This run uses the ASAP7 PDK with modified .lib files. The gates' delay, capacitance and power values were changed, so the results differ from those of the original ASAP7. The other PDK files (.lef, .gds, wire RC) are unchanged.

--- src/rtl/rgmii_inband_status.sv ---
// RGMII in-band status decoder: debounces the PHY idle status word and drives the MAC speed selects.
// Latency: outputs update on the edge capturing the STABLE_CNT-th matching idle sample; all registered.
// Backpressure: none; rx_dv/rx_er cycles only pause the debounce. Optional watchdog: RGMII_INBAND_TIMEOUT_EN.
module rgmii_inband_status #(
    parameter int STABLE_CNT     = 16,
    parameter int TIMEOUT_CYCLES = 1250000
) (
    input  logic       clk_clk,
    input  logic       reset_reset,
    input  logic       rx_dv,
    input  logic       rx_er,
    input  logic [3:0] rxd,
    input  logic       irq_clear,
    output logic       mac_set_10,
    output logic       mac_set_1000,
    output logic       link_up,
    output logic [1:0] link_speed,
    output logic       link_duplex,
    output logic       link_irq,
    output logic [7:0] change_count
);

    localparam logic [7:0] CNT_MAX = 8'(STABLE_CNT);

    if (STABLE_CNT < 2 || STABLE_CNT > 255 || TIMEOUT_CYCLES < 2) begin : g_bad_param
        $error("rgmii_inband_status: parameter out of range");
    end

    logic [3:0] cand_q, cand_d;
    logic [7:0] cnt_q, cnt_d;
    logic       up_q, up_d;
    logic [1:0] speed_q, speed_d;
    logic       duplex_q, duplex_d;
    logic       set10_q, set10_d;
    logic       set1000_q, set1000_d;
    logic       irq_q, irq_d;
    logic [7:0] chg_q, chg_d;
    logic       idle, commit, change;

`ifdef RGMII_INBAND_TIMEOUT_EN
    localparam int              WD_W    = $clog2(TIMEOUT_CYCLES + 1);
    localparam logic [WD_W-1:0] WD_LAST = WD_W'(TIMEOUT_CYCLES - 1);
    logic [WD_W-1:0] wdog_q, wdog_d;
`endif

    always_comb begin
        idle      = !rx_dv && !rx_er;
        commit    = 1'b0;
        cand_d    = cand_q;
        cnt_d     = cnt_q;
        up_d      = up_q;
        speed_d   = speed_q;
        duplex_d  = duplex_q;

        if (idle) begin
            if (rxd[2:1] == 2'b11) begin
                cand_d = 4'd0;
                cnt_d  = 8'd0;
            end else if (rxd == cand_q) begin
                if (cnt_q != CNT_MAX) begin
                    cnt_d = cnt_q + 8'd1;
                end
                // Committed word is compared as {duplex, speed, link}; a saturated counter never gets here.
                commit = (cnt_q == CNT_MAX - 8'd1) && (cand_q != {duplex_q, speed_q, up_q});
            end else begin
                cand_d = rxd;
                cnt_d  = 8'd1;
            end
        end

        if (commit) begin
            up_d = cand_q[0];
            if (cand_q[0]) begin
                speed_d  = cand_q[2:1];
                duplex_d = cand_q[3];
            end
        end

`ifdef RGMII_INBAND_TIMEOUT_EN
        wdog_d = wdog_q + 1'b1;
        if (idle && rxd[2:1] != 2'b11) begin
            wdog_d = '0;
        end else if (wdog_q == WD_LAST) begin
            wdog_d = '0;
            if (up_q) begin
                up_d   = 1'b0;
                cand_d = 4'd0;
                cnt_d  = 8'd0;
            end
        end
`endif

        change    = (up_d != up_q) || (speed_d != speed_q);
        irq_d     = change ? 1'b1 : (irq_clear ? 1'b0 : irq_q);
        chg_d     = chg_q + {7'd0, change};
        set1000_d = (speed_d == 2'b10);
        set10_d   = (speed_d == 2'b00);
    end

    always_ff @(posedge clk_clk) begin
        if (reset_reset) begin
            cand_q    <= 4'd0;
            cnt_q     <= 8'd0;
            up_q      <= 1'b0;
            speed_q   <= 2'b01;
            duplex_q  <= 1'b0;
            set10_q   <= 1'b0;
            set1000_q <= 1'b0;
            irq_q     <= 1'b0;
            chg_q     <= 8'd0;
        end else begin
            cand_q    <= cand_d;
            cnt_q     <= cnt_d;
            up_q      <= up_d;
            speed_q   <= speed_d;
            duplex_q  <= duplex_d;
            set10_q   <= set10_d;
            set1000_q <= set1000_d;
            irq_q     <= irq_d;
            chg_q     <= chg_d;
        end
    end

`ifdef RGMII_INBAND_TIMEOUT_EN
    always_ff @(posedge clk_clk) begin
        if (reset_reset) begin
            wdog_q <= '0;
        end else begin
            wdog_q <= wdog_d;
        end
    end
`endif

    assign mac_set_10   = set10_q;
    assign mac_set_1000 = set1000_q;
    assign link_up      = up_q;
    assign link_speed   = speed_q;
    assign link_duplex  = duplex_q;
    assign link_irq     = irq_q;
    assign change_count = chg_q;

endmodule

--- config.mk ---
export PLATFORM = asap7
export DESIGN_NAME = rgmii_inband_status
export DESIGN_NICKNAME = d
export VERILOG_FILES = /design/src/rtl/rgmii_inband_status.sv
export SDC_FILE = /design/constraint.sdc
export NUM_CORES = 1
export LEC_CHECK = 0
export ABC_AREA = 0
export BUFFER_PORTS_ARGS = -buffer_cell BUFx2_ASAP7_75t_R
export CORE_ASPECT_RATIO = 0.5
export CORE_MARGIN = 1
export CORE_UTILIZATION = 55
export CORNER = TC
export CTS_BUF_LIST = BUFx8_ASAP7_75t_R
export DETAILED_ROUTE_END_ITERATION = 16
export HOLD_SLACK_MARGIN = 3.0
export PLACE_DENSITY = 0.78
export SLEW_MARGIN = 20
export SYNTH_ARGS = -nofsm -noshare
export SYNTH_HDL_FRONTEND = slang
export SYNTH_SLANG_ARGS = --single-unit
export TC_NLDM_LIB_FILES = /design/modified/asap7sc7p5t_AO_RVT_TT_nldm_211120.lib /design/modified/asap7sc7p5t_INVBUF_RVT_TT_nldm_220122.lib /design/modified/asap7sc7p5t_OA_RVT_TT_nldm_211120.lib /design/modified/asap7sc7p5t_SIMPLE_RVT_TT_nldm_211120.lib /design/modified/asap7sc7p5t_SEQ_RVT_TT_nldm_220123.lib
--- constraint.sdc ---
# times in ps, capacitances in fF
create_clock -name clk_clk -period 835 [get_ports clk_clk]
set_input_delay 83.5 -clock clk_clk [delete_from_list [all_inputs] [get_ports clk_clk]]
set_output_delay 83.5 -clock clk_clk [all_outputs]
set_load 1 [all_outputs]
--- asap7_excerpts/config.mk ---
# Excerpt of asap7/config.mk
# A value set with ?= is a default, which the design's own settings replace.
export DONT_USE_CELLS          = *x1p*_ASAP7* *xp*_ASAP7*
export DONT_USE_CELLS          += SDF* ICG*
export MIN_ROUTING_LAYER       ?= M2
export MIN_CLK_ROUTING_LAYER   ?= M4
export MAX_ROUTING_LAYER       ?= M7
--- asap7_excerpts/tech.lef ---
# Excerpt of asap7/lef/asap7_tech_1x_201209.lef
LAYER M2
  TYPE ROUTING ;
  DIRECTION HORIZONTAL ;
  WIDTH 0.018 ;
  PITCH 0.045 0.036 ;
END M2
LAYER M3
  TYPE ROUTING ;
  DIRECTION VERTICAL ;
  PITCH 0.036 ;
  WIDTH 0.018 ;
END M3
LAYER M4
  TYPE ROUTING ;
  DIRECTION HORIZONTAL ;
  PITCH 0.048 ;
  WIDTH 0.024 ;
END M4
LAYER M5
  TYPE ROUTING ;
  DIRECTION VERTICAL ;
  PITCH 0.048 ;
  WIDTH 0.024 ;
END M5
LAYER M6
  TYPE ROUTING ;
  DIRECTION HORIZONTAL ;
  PITCH 0.064 ;
  WIDTH 0.032 ;
END M6
LAYER M7
  TYPE ROUTING ;
  DIRECTION VERTICAL ;
  PITCH 0.064 ;
  WIDTH 0.032 ;
  TYPE ROUTING ;
  DIRECTION VERTICAL ;
END M7
# Excerpt of asap7/lef/asap7sc7p5t_28_R_1x_220121a.lef
SITE asap7sc7p5t
  CLASS CORE ;
  SIZE 0.054 BY 0.270 ;
END asap7sc7p5t
--- asap7_excerpts/setRC.tcl ---
# Excerpt of asap7/setRC.tcl
# Resistance in kohm and capacitance in fF, per um of wire. Final timing uses extracted values instead.
set_layer_rc -layer M2 -resistance 4.62311E-02 -capacitance 1.84542E-01
set_layer_rc -layer M3 -resistance 3.63251E-02 -capacitance 1.53955E-01
set_layer_rc -layer M4 -resistance 2.03083E-02 -capacitance 1.89434E-01
set_layer_rc -layer M5 -resistance 1.93005E-02 -capacitance 1.71593E-01
set_layer_rc -layer M6 -resistance 1.18619E-02 -capacitance 1.76146E-01
set_layer_rc -layer M7 -resistance 1.25311E-02 -capacitance 1.47030E-01
set_wire_rc -signal -resistance 3.23151E-02 -capacitance 1.73323E-01
set_wire_rc -clock -resistance 5.13971E-02 -capacitance 1.44549E-01
--- asap7_excerpts/modified/cells.lib ---
/* Modified .lib (not the original ASAP7 values) */
/* An excerpt, not the whole library; the values are the modified ones that the flow read. Cells:
   for some kinds of gate, the type with the most instances after synthesis of the first run. Some
   cells of the worst setup path after synthesis of the first run are included. Some of that path's
   arcs have their delay table, with only the index points near the path's slews and loads. Of an
   arc's conditions, only those that set its delay on the path are kept. Further tables are
   examples, with their first few index points only. Units and nominal conditions, the same in each
   file, are given once. Other cells, attributes and tables are omitted. */
/* /design/modified/asap7sc7p5t_AO_RVT_TT_nldm_211120.lib (modified) */
library (asap7sc7p5t_AO_RVT_TT_nldm_211120) {
  delay_model : table_lookup;
  capacitive_load_unit (1,ff);
  leakage_power_unit : "1pW";
  time_unit : "1ps";
  voltage_unit : "1V";
  nom_voltage : 0.7;
  lu_table_template (delay_template_7x7_x1) {
    variable_1 : input_net_transition;
    variable_2 : total_output_net_capacitance;
  }
  cell (AO21x1_ASAP7_75t_R) {
    area : 0.08748;
    leakage_power () {
      value : 140.746;
    }
    pin (Y) {
      direction : output;
      function : "(A1 * A2) + (B)";
      timing () {
        related_pin : "B";
        timing_sense : positive_unate;
        timing_type : combinational;
        when : "(!A1 * A2)";
        cell_rise (delay_template_7x7_x1) {
          index_1 ("20, 40, 80");
          index_2 ("0.72, 1.44, 2.88");
          values ( \
            "34.9329, 40.7921, 51.8754", \
            "42.7699, 48.7221, 59.9247", \
            "53.4125, 59.5127, 70.6425" \
          );
        }
      }
    }
    pin (A1) {
      direction : input;
      capacitance : 0.489302;
      rise_capacitance : 0.489302;
      fall_capacitance : 0.481782;
    }
    pin (A2) {
      direction : input;
      capacitance : 0.501618;
      rise_capacitance : 0.501618;
      fall_capacitance : 0.501257;
    }
    pin (B) {
      direction : input;
      capacitance : 0.502249;
      rise_capacitance : 0.496769;
      fall_capacitance : 0.502249;
    }
  }
}
/* /design/modified/asap7sc7p5t_INVBUF_RVT_TT_nldm_220122.lib (modified) */
library (asap7sc7p5t_INVBUF_RVT_TT_nldm_211120) {
  lu_table_template (delay_template_7x7_x1) {
    variable_1 : input_net_transition;
    variable_2 : total_output_net_capacitance;
  }
  cell (BUFx6f_ASAP7_75t_R) {
    area : 0.1458;
    leakage_power () {
      value : 405.179;
    }
    pin (Y) {
      direction : output;
      function : "A";
      timing () {
        related_pin : "A";
        timing_sense : positive_unate;
        timing_type : combinational;
        cell_rise (delay_template_7x7_x1) {
          index_1 ("5, 10");
          index_2 ("2.88, 5.76, 11.52");
          values ( \
            "23.2085, 27.0344, 33.7534", \
            "25.9434, 29.7615, 36.4901" \
          );
        }
      }
    }
    pin (A) {
      direction : input;
      capacitance : 1.02244;
      rise_capacitance : 1.02144;
      fall_capacitance : 1.02244;
    }
  }
  cell (INVx1_ASAP7_75t_R) {
    area : 0.04374;
    leakage_power () {
      value : 47.5777;
    }
    pin (Y) {
      direction : output;
      function : "!A";
      timing () {
        related_pin : "A";
        timing_sense : negative_unate;
        timing_type : combinational;
        cell_rise (delay_template_7x7_x1) {
          index_1 ("5, 10, 20");
          index_2 ("0.72, 1.44, 2.88");
          values ( \
            "7.66694, 10.9238, 17.2888", \
            "9.65629, 12.8936, 19.2173", \
            "12.8685, 16.9481, 23.4927" \
          );
        }
      }
    }
    pin (A) {
      direction : input;
      capacitance : 0.551736;
      rise_capacitance : 0.551736;
      fall_capacitance : 0.551486;
    }
  }
}
/* /design/modified/asap7sc7p5t_OA_RVT_TT_nldm_211120.lib (modified) */
library (asap7sc7p5t_OA_RVT_TT_nldm_211120) {
  lu_table_template (delay_template_7x7_x1) {
    variable_1 : input_net_transition;
    variable_2 : total_output_net_capacitance;
  }
  cell (OA21x2_ASAP7_75t_R) {
    area : 0.10206;
    leakage_power () {
      value : 161.818;
    }
    pin (Y) {
      direction : output;
      function : "(A1 * B) + (A2 * B)";
      timing () {
        related_pin : "A1";
        timing_sense : positive_unate;
        timing_type : combinational;
        cell_rise (delay_template_7x7_x1) {
          index_1 ("5, 10");
          index_2 ("1.44, 2.88");
          values ( \
            "25.0315, 29.4081", \
            "26.8364, 31.21" \
          );
        }
      }
    }
    pin (A1) {
      direction : input;
      capacitance : 0.626793;
      rise_capacitance : 0.618274;
      fall_capacitance : 0.626793;
    }
    pin (A2) {
      direction : input;
      capacitance : 0.660927;
      rise_capacitance : 0.659834;
      fall_capacitance : 0.660927;
    }
    pin (B) {
      direction : input;
      capacitance : 0.647099;
      rise_capacitance : 0.647099;
      fall_capacitance : 0.638575;
    }
  }
}
/* /design/modified/asap7sc7p5t_SIMPLE_RVT_TT_nldm_211120.lib (modified) */
library (asap7sc7p5t_SIMPLE_RVT_TT_nldm_211120) {
  lu_table_template (delay_template_7x7_x1) {
    variable_1 : input_net_transition;
    variable_2 : total_output_net_capacitance;
  }
  power_lut_template (power_template_7x7_x1) {
    variable_1 : input_transition_time;
    variable_2 : total_output_net_capacitance;
  }
  cell (AND2x4_ASAP7_75t_R) {
    area : 0.1458;
    pin (Y) {
      direction : output;
      function : "(A * B)";
      timing () {
        related_pin : "B";
        timing_sense : positive_unate;
        timing_type : combinational;
        cell_rise (delay_template_7x7_x1) {
          index_1 ("10, 20, 40");
          index_2 ("2.88, 5.76");
          values ( \
            "36.1202, 42.5288", \
            "41.845, 48.2373", \
            "50.608, 57.1602" \
          );
        }
      }
    }
    pin (A) {
      direction : input;
      capacitance : 0.828484;
      rise_capacitance : 0.828484;
      fall_capacitance : 0.810113;
    }
    pin (B) {
      direction : input;
      capacitance : 0.798998;
      rise_capacitance : 0.798215;
      fall_capacitance : 0.798998;
    }
  }
  cell (AND3x1_ASAP7_75t_R) {
    area : 0.08748;
    leakage_power () {
      value : 80.608;
    }
    pin (Y) {
      direction : output;
      function : "(A * B * C)";
      internal_power () {
        related_pin : "C";
        rise_power (power_template_7x7_x1) {
          index_1 ("5, 10, 20");
          index_2 ("0.72, 1.44");
          values ( \
            "0.0923038, 0.0963302", \
            "0.0892685, 0.0931104", \
            "0.0847936, 0.0882794" \
          );
        }
      }
    }
    pin (A) {
      direction : input;
      capacitance : 0.477702;
      rise_capacitance : 0.477173;
      fall_capacitance : 0.477702;
    }
    pin (B) {
      direction : input;
      capacitance : 0.447942;
      rise_capacitance : 0.447942;
      fall_capacitance : 0.438292;
    }
    pin (C) {
      direction : input;
      capacitance : 0.447355;
      rise_capacitance : 0.447355;
      fall_capacitance : 0.436814;
    }
  }
  cell (AND5x2_ASAP7_75t_R) {
    area : 0.2916;
    pin (Y) {
      direction : output;
      function : "(A * B * C * D * E)";
      timing () {
        related_pin : "B";
        timing_sense : positive_unate;
        timing_type : combinational;
        cell_rise (delay_template_7x7_x1) {
          index_1 ("40, 80");
          index_2 ("5.76, 11.52");
          values ( \
            "94.9797, 118.574", \
            "107.855, 131.768" \
          );
        }
      }
      timing () {
        related_pin : "E";
        timing_sense : positive_unate;
        timing_type : combinational;
        cell_rise (delay_template_7x7_x1) {
          index_1 ("10, 20");
          index_2 ("5.76, 11.52, 23.04");
          values ( \
            "90.9626, 114.456, 156.981", \
            "94.3488, 117.844, 160.38" \
          );
        }
      }
    }
    pin (A) {
      direction : input;
      capacitance : 0.807906;
      rise_capacitance : 0.803164;
      fall_capacitance : 0.807906;
    }
    pin (B) {
      direction : input;
      capacitance : 0.768667;
      rise_capacitance : 0.768667;
      fall_capacitance : 0.741013;
    }
    pin (C) {
      direction : input;
      capacitance : 0.792033;
      rise_capacitance : 0.792033;
      fall_capacitance : 0.763846;
    }
    pin (D) {
      direction : input;
      capacitance : 0.767571;
      rise_capacitance : 0.767571;
      fall_capacitance : 0.734411;
    }
    pin (E) {
      direction : input;
      capacitance : 0.757297;
      rise_capacitance : 0.757297;
      fall_capacitance : 0.725434;
    }
  }
  cell (NAND2x1_ASAP7_75t_R) {
    area : 0.08748;
    leakage_power () {
      value : 56.566;
    }
    pin (Y) {
      direction : output;
      function : "(!A) + (!B)";
      timing () {
        related_pin : "A";
        timing_sense : negative_unate;
        timing_type : combinational;
        cell_rise (delay_template_7x7_x1) {
          index_1 ("5, 10, 20");
          index_2 ("0.72, 1.44, 2.88");
          values ( \
            "12.6601, 16.2764, 23.3298", \
            "14.7528, 18.4879, 25.5178", \
            "19.2159, 22.8805, 29.9975" \
          );
        }
      }
    }
    pin (A) {
      direction : input;
      capacitance : 1.00999;
      rise_capacitance : 1.00999;
      fall_capacitance : 0.97305;
    }
    pin (B) {
      direction : input;
      capacitance : 1.01014;
      rise_capacitance : 1.00862;
      fall_capacitance : 1.01014;
    }
  }
  cell (NOR2x1_ASAP7_75t_R) {
    area : 0.08748;
    leakage_power () {
      value : 53.3408;
    }
    pin (Y) {
      direction : output;
      function : "(!A * !B)";
      timing () {
        related_pin : "A";
        timing_sense : negative_unate;
        timing_type : combinational;
        cell_rise (delay_template_7x7_x1) {
          index_1 ("5, 10, 20");
          index_2 ("0.72, 1.44, 2.88");
          values ( \
            "11.8701, 15.4584, 22.5274", \
            "13.7931, 17.4097, 24.5155", \
            "16.8464, 20.8708, 28.0146" \
          );
        }
      }
    }
    pin (A) {
      direction : input;
      capacitance : 1.17159;
      rise_capacitance : 1.12758;
      fall_capacitance : 1.17159;
    }
    pin (B) {
      direction : input;
      capacitance : 1.1901;
      rise_capacitance : 1.1901;
      fall_capacitance : 1.18721;
    }
  }
  cell (OR4x1_ASAP7_75t_R) {
    area : 0.10206;
    leakage_power () {
      value : 66.6202;
    }
    pin (Y) {
      direction : output;
      function : "(A) + (B) + (C) + (D)";
      timing () {
        related_pin : "A";
        timing_sense : positive_unate;
        timing_type : combinational;
        cell_rise (delay_template_7x7_x1) {
          index_1 ("5, 10, 20");
          index_2 ("0.72, 1.44");
          values ( \
            "13.6315, 16.7278", \
            "15.3433, 18.425", \
            "18.2874, 21.3709" \
          );
        }
      }
    }
    pin (A) {
      direction : input;
      capacitance : 0.620022;
      rise_capacitance : 0.620022;
      fall_capacitance : 0.616198;
    }
    pin (B) {
      direction : input;
      capacitance : 0.573929;
      rise_capacitance : 0.562717;
      fall_capacitance : 0.573929;
    }
    pin (C) {
      direction : input;
      capacitance : 0.569688;
      rise_capacitance : 0.55851;
      fall_capacitance : 0.569688;
    }
    pin (D) {
      direction : input;
      capacitance : 0.589921;
      rise_capacitance : 0.576984;
      fall_capacitance : 0.589921;
    }
  }
  cell (XNOR2x2_ASAP7_75t_R) {
    area : 0.16038;
    leakage_power () {
      value : 219.979;
    }
    pin (Y) {
      direction : output;
      function : "(A * B) + (!A * !B)";
      internal_power () {
        related_pin : "B";
        when : "!A";
        rise_power (power_template_7x7_x1) {
          index_1 ("5, 10, 20");
          index_2 ("1.44, 2.88");
          values ( \
            "0.793299, 0.805997", \
            "0.786886, 0.799057", \
            "0.777441, 0.789612" \
          );
        }
      }
    }
    pin (A) {
      direction : input;
      capacitance : 0.748944;
      rise_capacitance : 0.745663;
      fall_capacitance : 0.748944;
    }
    pin (B) {
      direction : input;
      capacitance : 0.724068;
      rise_capacitance : 0.724068;
      fall_capacitance : 0.643543;
    }
  }
  cell (XOR2x2_ASAP7_75t_R) {
    area : 0.16038;
    pin (Y) {
      direction : output;
      function : "(A * !B) + (!A * B)";
      timing () {
        related_pin : "B";
        timing_sense : negative_unate;
        timing_type : combinational;
        when : "A";
        cell_rise (delay_template_7x7_x1) {
          index_1 ("5, 10");
          index_2 ("1.44, 2.88, 5.76");
          values ( \
            "38.7161, 43.2265, 50.9796", \
            "40.7871, 45.2979, 53.0209" \
          );
        }
      }
    }
    pin (A) {
      direction : input;
      capacitance : 0.709044;
      rise_capacitance : 0.646143;
      fall_capacitance : 0.709044;
    }
    pin (B) {
      direction : input;
      capacitance : 0.748464;
      rise_capacitance : 0.748464;
      fall_capacitance : 0.742539;
    }
  }
}
/* /design/modified/asap7sc7p5t_SEQ_RVT_TT_nldm_220123.lib (modified) */
library (asap7sc7p5t_SEQ_RVT_TT_nldm_220123) {
  lu_table_template (delay_template_7x7) {
    variable_1 : input_net_transition;
    variable_2 : total_output_net_capacitance;
  }
  power_lut_template (passive_power_template_7x1) {
    variable_1 : input_transition_time;
  }
  cell (DFFHQNx1_ASAP7_75t_R) {
    area : 0.2916;
    leakage_power () {
      value : 158.519;
    }
    pin (QN) {
      direction : output;
      function : "IQN";
      timing () {
        related_pin : "CLK";
        timing_sense : non_unate;
        timing_type : rising_edge;
        cell_rise (delay_template_7x7) {
          index_1 ("5, 10, 20");
          index_2 ("0.72, 1.44, 2.88");
          values ( \
            "50.6364, 55.8992, 64.4705", \
            "52.5002, 57.7689, 66.342", \
            "56.0192, 61.2894, 69.8615" \
          );
        }
      }
    }
    pin (CLK) {
      direction : input;
      capacitance : 0.441504;
      rise_capacitance : 0.441254;
      fall_capacitance : 0.441504;
      internal_power () {
        when : "(!D * !QN)";
        fall_power (passive_power_template_7x1) {
          index_1 ("5, 10");
          values ( \
            "0.694343, 0.69019" \
          );
        }
      }
    }
    pin (D) {
      direction : input;
      capacitance : 0.519704;
      rise_capacitance : 0.519704;
      fall_capacitance : 0.516807;
    }
    ff (IQN,IQNN) {
      clocked_on : "CLK";
      next_state : "!D";
    }
  }
}
(results with the modified .lib)
=== The excerpt's cells in the synthesized netlist of the first run ===
{| class="wikitable"
|+ Cells by type
! cell type !! number !! total area (µm²)
|-
| DFFHQNx1 || 27 || 7.873
|-
| INVx1 || 22 || 0.962
|-
| AND3x1 || 13 || 1.137
|-
| NOR2x1 || 11 || 0.962
|-
| XNOR2x2 || 10 || 1.604
|-
| NAND2x1 || 10 || 0.875
|-
| OA21x2 || 9 || 0.919
|-
| OR4x1 || 8 || 0.816
|-
| XOR2x2 || 6 || 0.962
|-
| BUFx6f || 5 || 0.729
|-
| AO21x1 || 4 || 0.350
|-
| AND5x2 || 3 || 0.875
|-
| AND2x4 || 1 || 0.146
|-
| types not in the excerpt (19) || 53 || 5.949
|-
| all cells || 182 || 24.159
|}

=== Worst setup path after synthesis of the first run, arc by arc ===
OpenSTA, ideal clock, no wires.

* Path kind: input -> register
* Arrival at the input port: 83.5 ps

{| class="wikitable"
|+ Arc by arc
! cell type !! pins !! transitions !! input slew (ps) !! load capacitance (fF) !! cell delay (ps) !! output arrival (ps)
|-
| XOR2x2 || B to Y || fall to rise || 0.0 || 0.76 || 34.5 || 118.0
|-
| AND5x2 || E to Y || rise to rise || 11.8 || 2.89 || 79.9 || 197.9
|-
| AND5x2 || B to Y || rise to rise || 41.3 || 3.55 || 86.3 || 284.2
|-
| AO21x1 || B to Y || rise to rise || 46.6 || 0.80 || 45.2 || 329.4
|-
| AND2x4 || B to Y || rise to rise || 23.8 || 0.52 || 38.3 || 367.6
|}

* Data arrival time: 367.6 ps
* Data required time: 812.8 ps
* Slack: 445.1 ps

(results with the modified .lib)
==> run_results.csv, run 1 <==
group,metric,value,unit
outcome,status,"complete, no violations",
clocking,clock_latency,76,ps
clocking,cts_buffers,3,
timing,rsz0062_at_grt,"no",
placed_design,routabilityCongestion,0.514,
detailed_routing,first_pass_iters,3,
cells_and_area,drive_gt1_frac,0.374,
timing,skew,3.05,ps
critical_path,arrival,492,ps
timing,finalHoldViolCount,0,
synth,synth_nets,191,
critical_path,path_max_fanout,11,
floorplan,rows,17,
clocking,postCtsHoldBufs,0,
hold_path,hp-class,"input pin to register",
pwr,p_per_area,3230,mW/mm²
floorplan,dieArea,76.0,µm²
clocking,clock_path_buffers,2,
synth,syn_area,24.2,µm²
detailed_routing,wl,380,µm
detailed_routing,wl_m4,31,µm
placed_design,place_ws,399,ps
cells_and_area,diodes,0,
global_route,grt_max_degree,17,
detailed_routing,drtAntennaViolNets,0,
clocking,path_clk_slew,29,ps
critical_path,path_delay_family,"simple AND/OR/NAND/NOR gates",
synth,avgSynthCellArea,0.133,µm²
critical_path,critPathLaunchType,"register",
cells_and_area,fill_cells,250,
synth,ys_ff_latch,27,
timing,fmax,2.32,GHz
synth,yosysTopAreaCellShare,0.326,
synth,synth.yosys.seq_area_share,0.326,
cells_and_area,final_cell_count_no_fill,232,
timing,drv_slew,0,
critical_path,path_buf_inv,0,
clocking,cts_tree,"done",
floorplan,core,42.9,µm²
synth,yosys_warnings,1,
timing,fin_tns_setup,0,ps
cells_and_area,fin_util,0.611,
pwr,leakage,0.0203,µW
critical_path,critPathMaxStageDelay,99,ps
critical_path,end_kind,"register",
floorplan,fp.dieW,11.4,µm
clocking,cts_resized,0,
floorplan,die_h,6.69,µm
synth,yosys-top-cells-area,"DFFHQNx1, XNOR2x2, AND3x1, INVx1, NOR2x1",
critical_path,slowest_stage,"DFFHQNx1",
timing,maxSlewHeadroom,0.611,
synth,ys_types,32,
global_route,grt-ovfl-total,0,
clocking,cts-htree-levels,1,
timing,fin_ws,405,ps
global_route,track_usage,0.0647,
pwr,peakVddDrop,1260,µV
detailed_routing,num_vias,1585,
clocking,cts_setup_buffers,0,
clocking,root_buffer,"BUFx8",
timing,final-setup-viol-count,0,
synth,synthTopCellsByCount,"DFFHQNx1, INVx1, AND3x1",
synth,synthArstFlopShare,0,
critical_path,crit_path_frequent_cell,"AND5x2",
placed_design,placedCellCount,228,
timing,worst_slew_pin_slew,124,ps
synth,synth.largest_area_cell,"DFFHQNx1",
placed_design,io_buffers,23,
detailed_routing,drc,0,
clocking,cts.sinks,27,
critical_path,cp.required,897,ps
floorplan,ios,24,
critical_path,worstSetupPathType,"register to register",
global_route,grt_pass1_vias,1454,
floorplan,start_util,0.563,
detailed_routing,m2_length,173,µm
pwr,totalPowerFinal,84.6,µW
detailed_routing,m3_length,166,µm
timing,min_period,430,ps
timing,period_share,0.515,
run,cap_violations,0,
critical_path,cp_cell_sequence,"XOR2x2 > AND5x2 > AND5x2 > AO21x1 > AND3x2",
global_route,grt_pass1_wl,633,µm
synth,synth_most_common_cell,"DFFHQNx1",
placed_design,hpwlAfterDp,300,µm
cells_and_area,synthToLayoutAreaGrowth,8.51,%
synth,syn_inst,182,
synth,ys.flop_type,"DFFHQNx1",
detailed_routing,viasPerCell,6.83,
detailed_routing,drtIter0Drc,47,
cells_and_area,nNetsFinal,208,
detailed_routing,wl_per_cell,1.64,µm
-- final cells by class --
type	instances	area, µm²	share of cell area
sequential	27	7.87	0.300
timing repair buffer	23	1.68	0.0640
tap	34	0.991	0.0378
multi-input combinational	122	14.1	0.538
clock inverter	1	0.0875	0.00334
clock buffer	3	0.525	0.0200
inverter	22	0.962	0.0367
-- path summary, 6_finish.rpt --
kind                            slack [ps]  cells past startpoint                          to                       start
worst min register to register          75                      2  change_count[7]$_SDFF_PP0_  change_count[7]$_SDFF_PP0_
worst max register to register         405                      5  change_count[4]$_SDFF_PP0_      cand_q[0]$_SDFFE_PP0P_
worst max-delay path                   405                      5  change_count[4]$_SDFF_PP0_      cand_q[0]$_SDFFE_PP0P_
worst min-delay path                    49                      3       link_irq$_SDFFE_PP0P_                   irq_clear
-- placed cells by master (no fill, tap or decap), drive strengths merged, types with 2 or more instances in the layout --
master,instances
AND2,8
AND3,14
AND4,2
AND5,4
AO21,4
BUF,26
DFFHQN,27
INV,23
NAND2,10
NOR2,11
OA21,9
OA211,4
OAI21,5
OR2,4
OR3,7
OR4,8
OR5,7
XNOR2,10
XOR2,9
-- through the flow --
step | hold slack [ps] | cell area [µm²]
2_1_floorplan | 72.5 | 24.2
3_3_place_gp | 73.5 | 25.6
3_5_place_dp | 75.8 | 25.6
4_1_cts | 49.4 | 26.2
5_1_grt | 48.6 | 26.2
6_report | 49.2 | 26.2
-- flip-flops by register name, indices dropped and copies added, names as in the netlist --
signal,cells
link_duplex,1
cand_q,4
link_up,1
mac_set_10,1
link_irq,1
mac_set_1000,1
cnt_q,8
link_speed,2
change_count,8
-- power by group --
group / switching (µW) / internal, µW / total (µW)
sequential: 0.770 / 46.4 / 47.2
clock: 11.9 / 18.0 / 29.9
combinational: 3.05 / 4.45 / 7.52
-- worst reg2reg max path: stages, from the launching register on --
cell,delay [ps]
DFFHQNx1,99
XOR2x2,59
AND5x2,83
AND5x2,80
AO21x1,44
AND3x2,52
-- layer usage --
metal	GRT usage	up-vias	share of wire
M1	-	648	-
M2	0.155	852	0.46
M3	0.124	72	0.44
M4	0.0217	13	0.082
M5	0.0143	0	0.024
M6	0	0	0
M7	0	-	0
-- cell families after synthesis --
group                     Yosys count  share of synthesized area
DFF                                27                      0.326
buffers and inverters              33                     0.0905
xor gates and xnor gates           19                      0.128
AOI/OAI and AO/OA                  26                      0.127
and+or+nand+nor                    77                      0.329
(Power assumes the default switching activity.)
==> run 2, diff against run 1 <==
- ABC_AREA: 0 -> 1
- CORE_UTILIZATION: 55 -> 53
- PLACE_DENSITY: 0.78 -> 0.79
- clock period: 835 -> 394 ps (I/O delays scaled with it)
(results with the modified .lib)
==> run 2 against run 1 <==
Effect of this change:
- via count is 12% lower
- synthesized cell count is 1.1% lower
- register-to-register slack worse by 390 ps
- final area is 3.2% lower
==> run_results.csv, run 2 <==
group,metric,value,unit
synth,yosysTopAreaCellShare,0.367,
synth,synth-xor-area-share,0.0754,
synth,yosys_warnings,1,
detailed_routing,wl_m4,19,µm
critical_path,worstSetupPathType,"register to register",
synth,synth_comb_area_leader,"simple AND/OR/NAND/NOR gates",
placed_design,dpl_cell_area,24.4,µm²
detailed_routing,drtAntennaViolNets,0,
cells_and_area,final_common_cell,"INVx1",
clocking,cts_buffers,3,
timing,fin_tns_setup,0,ps
synth,synth.yosys.seq_area_share,0.367,
global_route,grt_max_degree,16,
global_route,grt-ovfl-total,0,
synth,synth_nets,189,
critical_path,cp.required,456,ps
critical_path,critPathLaunchType,"register",
run,cap_violations,0,
synth,avgSynthCellArea,0.119,µm²
cells_and_area,fin_util,0.655,
synth,ys.flop_type,"DFFHQNx1",
synth,synth.largest_area_cell,"DFFHQNx1",
pwr,totalPowerFinal,178,µW
clocking,root_buffer,"BUFx8",
global_route,track_usage,0.0587,
cells_and_area,synthToLayoutAreaGrowth,18.1,%
timing,skew,3.43,ps
synth,syn_inst,180,
clocking,postCtsHoldBufs,0,
detailed_routing,m3_length,145,µm
pwr,peakVddDrop,2290,µV
critical_path,end_kind,"register",
timing,drv_slew,0,
placed_design,place_ws,6.75,ps
detailed_routing,topRoutingLayerUsed,"M5",
floorplan,rows,16,
synth,synthTopCellsByCount,"INVx1, DFFHQNx1, NAND2x1",
critical_path,arrival,445,ps
outcome,status,"complete, no violations",
synth,synth_fa_ha_area_frac,0,
clocking,clock_latency,75,ps
timing,min_period,383,ps
floorplan,dieArea,71.5,µm²
detailed_routing,num_vias,1396,
synth,synth-simple-area-share,0.300,
synth,ys_types,29,
pwr,p_per_area,7030,mW/mm²
detailed_routing,first_pass_iters,2,
timing,fin_ws,11.4,ps
synth,ys_ff_latch,27,
global_route,grt_pass1_wl,546,µm
floorplan,fp.dieW,11.0,µm
floorplan,start_util,0.555,
timing,maxSlewHeadroom,0.823,
timing,final-setup-viol-count,0,
critical_path,path_max_fanout,5,
synth,syn_area,21.5,µm²
floorplan,die_h,6.50,µm
detailed_routing,viasPerCell,5.72,
floorplan,core,38.7,µm²
clocking,cts_tree,"done",
clocking,clock_path_buffers,2,
detailed_routing,drc,0,
hold_path,hp-class,"input pin to register",
cells_and_area,nNetsFinal,222,
cells_and_area,layout_common_cells,"INVx1, DFFHQNx1, NAND2x1, BUFx2, BUFx3",
synth,synthArstFlopShare,0,
timing,finalHoldViolCount,0,
cells_and_area,drive_gt1_frac,0.325,
clocking,cts-htree-levels,1,
clocking,path_clk_slew,28,ps
global_route,grt_pass1_vias,1334,
placed_design,hpwlAfterDp,252,µm
pwr,leakage,0.0204,µW
placed_design,routabilityCongestion,0.519,
synth,synth_most_common_cell,"INVx1",
detailed_routing,m2_length,129,µm
detailed_routing,wl,310,µm
clocking,cts.sinks,27,
timing,worst_slew_pin_slew,56.5,ps
floorplan,ios,24,
detailed_routing,wl_per_cell,1.27,µm
timing,period_share,0.971,
detailed_routing,drtIter0Drc,25,
cells_and_area,fin_area,25.4,µm²
synth,yosys-top-cells-area,"DFFHQNx1, NAND2x1, INVx1, NOR2x1, XOR2x2",
placed_design,io_buffers,23,
synth,synth_compound_area_frac,0.124,
cells_and_area,diodes,0,
timing,fmax,2.61,GHz
[run 2: cell count changes in the layout (fill, tap and decap cells not counted), sizes merged, moves of 7 or more]
cell	change
OA21	-7
INV	+23
AND2	-8
NAND2	+15
AND3	-9
OR5	-7
BUF	+14
[run 2: power by group]
group / internal, µW / switching (µW)
clock network: 37.9 / 24.2
registers: 98.4 / 0.530
logic: 8.86 / 8.42
[run 2: layer usage]
metal	up-vias	GRT usage
M1	608	-
M2	705	0.123
M3	60	0.119
M4	23	0.0212
M5	0	0.0233
M6	0	0
M7	-	0
[run 2: critical path, stage by stage (launching register included)]
cell	delay, ps
DFFHQNx1	68
XNOR2x2	49
NAND2x1	23
NOR2x1	26
NOR2x2	28
NAND2x2	16
OR2x6	32
AO21x1	39
AO21x2	70
NOR2x2	18
[run 2: area by class of cell]
cell class	count	area, µm²
Inverter	45	2.01
Timing Repair Buffer	37	2.90
Multi-Input combinational cell	99	11.1
Sequential cell	27	7.87
Clock buffer	3	0.525
Clock inverter	1	0.0729
Fill cell	210	13.4
Tap cell	32	0.933
[run 2: cell families (layout without fill, tap and decap cells)]
family / after synthesis / after routing
and+or+nand+nor: 65 / 65
buffers and inverters: 54 / 86
xor gates and xnor gates: 10 / 10
AOI/OAI and AO/OA: 24 / 24
DFF: 27 / 27
[run 2: path summary, 6_finish.rpt]
check | start | to | slack, ps | cells past startpoint
min | reset_reset | change_count[5]$_SDFF_PP0_ | 3 | 2
max | cand_q[2]$_SDFFE_PP0P_ | mac_set_10$_SDFF_PP0_ | 11 | 9
min reg2reg | change_count[4]$_SDFF_PP0_ | change_count[4]$_SDFF_PP0_ | 78 | 1
max reg2reg | cand_q[2]$_SDFFE_PP0P_ | mac_set_10$_SDFF_PP0_ | 11 | 9
[run 2: through the flow]
step | std cells | hold WS (ps)
finish | 244 | 3.14
global route | 244 | 4.68
CTS | 241 | 3.84
detailed placement | 237 | 78.0
global placement | 237 | 76.4
floorplan | 180 | 65.0
[run 2: repair_timing]
item | CTS | global route
setup buffers | 0 | 3
endpoints found under the setup margin | 0 | 3
resized for setup | 0 | 2
==> run 3, diff against run 2 <==
- CELL_PAD_IN_SITES_DETAIL_PLACEMENT: not set -> 1
- CELL_PAD_IN_SITES_GLOBAL_PLACEMENT: not set -> 2
- CORE_UTILIZATION: 53 -> 34
- PLACE_DENSITY: 0.79 -> not set
- PLACE_DENSITY_LB_ADDON: not set -> 0.1
(results with the modified .lib)
==> run 3 against run 2 <==
Effect of this change:
- clock power rose by 2%
- via count fell by 1.6%
- die area rose by 41%
- routed wire length rose by 20%
- sequential power barely moved
- core utilization fell by 22 points
- hold slack improved by 2.1 ps
- flip-flop and latch count did not move
- cell count rose by 4.5%
- maximum frequency rose by 1.0%
==> run_results.csv, run 3 (synthesis gave the netlist of run 2 again) <==
group,metric,value,unit
outcome,status,"complete, no violations",
pwr,p_clk_frac,0.352,
pwr,p_comb_frac,0.098,
detailed_routing,drtIter0Drc,16,
timing,skew,3.19,ps
placed_design,hpwlAfterDp,305,µm
floorplan,rows,20,
clocking,clock_latency,76,ps
hold_path,hp-class,"input pin to register",
cells_and_area,drive_gt1_frac,0.340,
detailed_routing,wl,371,µm
floorplan,fp.dieW,13.2,µm
pwr,seqPwrFrac,0.550,
floorplan,die_h,7.62,µm
detailed_routing,viasPerCell,5.38,
clocking,cts_tree,"done",
timing,fmax,2.64,GHz
clocking,clock_path_buffers,2,
detailed_routing,num_vias,1373,
clocking,cts.sinks,27,
critical_path,path_max_fanout,5,
clocking,postCtsHoldBufs,0,
pwr,leakage,0.0212,µW
timing,drv_slew,0,
pwr,p_sw_frac,0.192,
cells_and_area,fin_area,26.0,µm²
detailed_routing,m3_length,168,µm
timing,final-setup-viol-count,0,
timing,period_share,0.961,
critical_path,arrival,442,ps
pwr,p_int,145,µW
cells_and_area,final_common_cell,"INVx1",
critical_path,cp.required,457,ps
cells_and_area,nNetsFinal,225,
pwr,totalPowerFinal,180,µW
placed_design,dpl_cell_area,24.9,µm²
global_route,grt-ovfl-total,0,
clocking,path_clk_slew,29,ps
critical_path,worstSetupPathType,"register to register",
detailed_routing,wl_m4,15,µm
cells_and_area,layout_common_cells,"INVx1, DFFHQNx1, BUFx2, NAND2x1, BUFx3",
placed_design,routabilityCongestion,0.520,
detailed_routing,m2_length,176,µm
cells_and_area,final_cell_count_no_fill,255,
timing,worst_slew_pin_slew,58.1,ps
pwr,peakVddDrop,2630,µV
cells_and_area,diodes,0,
floorplan,start_util,0.356,
timing,maxSlewHeadroom,0.818,
floorplan,ios,24,
global_route,grt_max_degree,16,
global_route,grt_pass1_vias,1409,
detailed_routing,first_pass_iters,3,
cells_and_area,synthToLayoutAreaGrowth,21.0,%
clocking,cts_buffers,3,
global_route,grt_pass1_wl,623,µm
placed_design,io_buffers,23,
placed_design,place_ws,4.41,ps
clocking,root_buffer,"BUFx8",
detailed_routing,drtAntennaViolNets,0,
detailed_routing,drc,0,
clocking,cts-htree-levels,1,
pwr,net-switching-power,34.5,µW
placed_design,placedCellCount,248,
critical_path,end_kind,"register",
timing,finalHoldViolCount,0,
floorplan,core,60.4,µm²
floorplan,dieArea,101,µm²
timing,fin_ws,15.3,ps
timing,rsz0062_at_grt,"yes",
detailed_routing,wl_per_cell,1.45,µm
global_route,track_usage,0.0475,
run,cap_violations,0,
detailed_routing,topRoutingLayerUsed,"M5",
pwr,p_per_area,6920,mW/mm²
critical_path,critPathLaunchType,"register",
timing,min_period,379,ps
-- run 3: cell types whose count changed in the layout (fill, tap and decap cells not counted), sizes merged --
cell  previous run  this run
BUF             40        43
-- run 3: metal layers --
layer	GRT usage	vias up
M7	0	-
M2	0.111	710
M1	-	613
M6	0	0
M5	0.0111	0
M4	0.0186	16
M3	0.0913	34
-- run 3: metrics by stage --
stage               TNS (ps)  hold slack (ps)  utilization
finish                     0             5.25        0.430
CTS                        0             5.45        0.423
global route          -0.815             6.82        0.430
detailed placement         0             79.7        0.413
floorplan             -0.882             65.0            -
global placement           0             78.2        0.413
-- run 3: power by group through the flow --
stage               logic (µW)  registers [µW]  clock network (µW)
global placement          17.4             103                   0
CTS                       17.5            98.9                64.3
floorplan                 13.7             103                   0
detailed placement        17.5             103                   0
finish                    17.6            98.9                63.2
global route              18.4            98.9                66.4
-- run 3: critical path, stage by stage, from the launching register on --
cell      delay, ps
DFFHQNx1         69
XNOR2x2          52
NAND2x2          17
NOR2x1           23
NOR2x2           27
NAND2x2          16
OR2x6            31
AO21x1           39
AO21x2           71
NOR2x2           17
-- run 3: area by class of cell --
cell class,count,area [µm²]
fillers,400,34.4
multi-input cells,99,11.1
flip-flops and latches,27,7.87
repair buffers,40,3.22
inverters,45,2.01
well taps,40,1.17
clock buffers,3,0.525
clock inverters,1,0.0729
-- run 3: timing repair --
| item | 4_1_cts | 5_1_grt |
|---|---|---|
| endpoints found under the hold margin | 0 | 0 |
| resized for setup | 0 | 3 |
| endpoints found under the setup margin | 0 | 4 |
| setup buffers | 0 | 3 |
-- run 3: worst paths after layout --
kind | start | end | slack, ps | cells after the start
max reg2reg | cand_q[1]$_SDFFE_PP0P_ | mac_set_1000$_SDFF_PP0_ | 15 | 9
max | cand_q[1]$_SDFFE_PP0P_ | mac_set_1000$_SDFF_PP0_ | 15 | 9
min | reset_reset | change_count[5]$_SDFF_PP0_ | 5 | 2
min reg2reg | change_count[6]$_SDFF_PP0_ | change_count[6]$_SDFF_PP0_ | 78 | 3
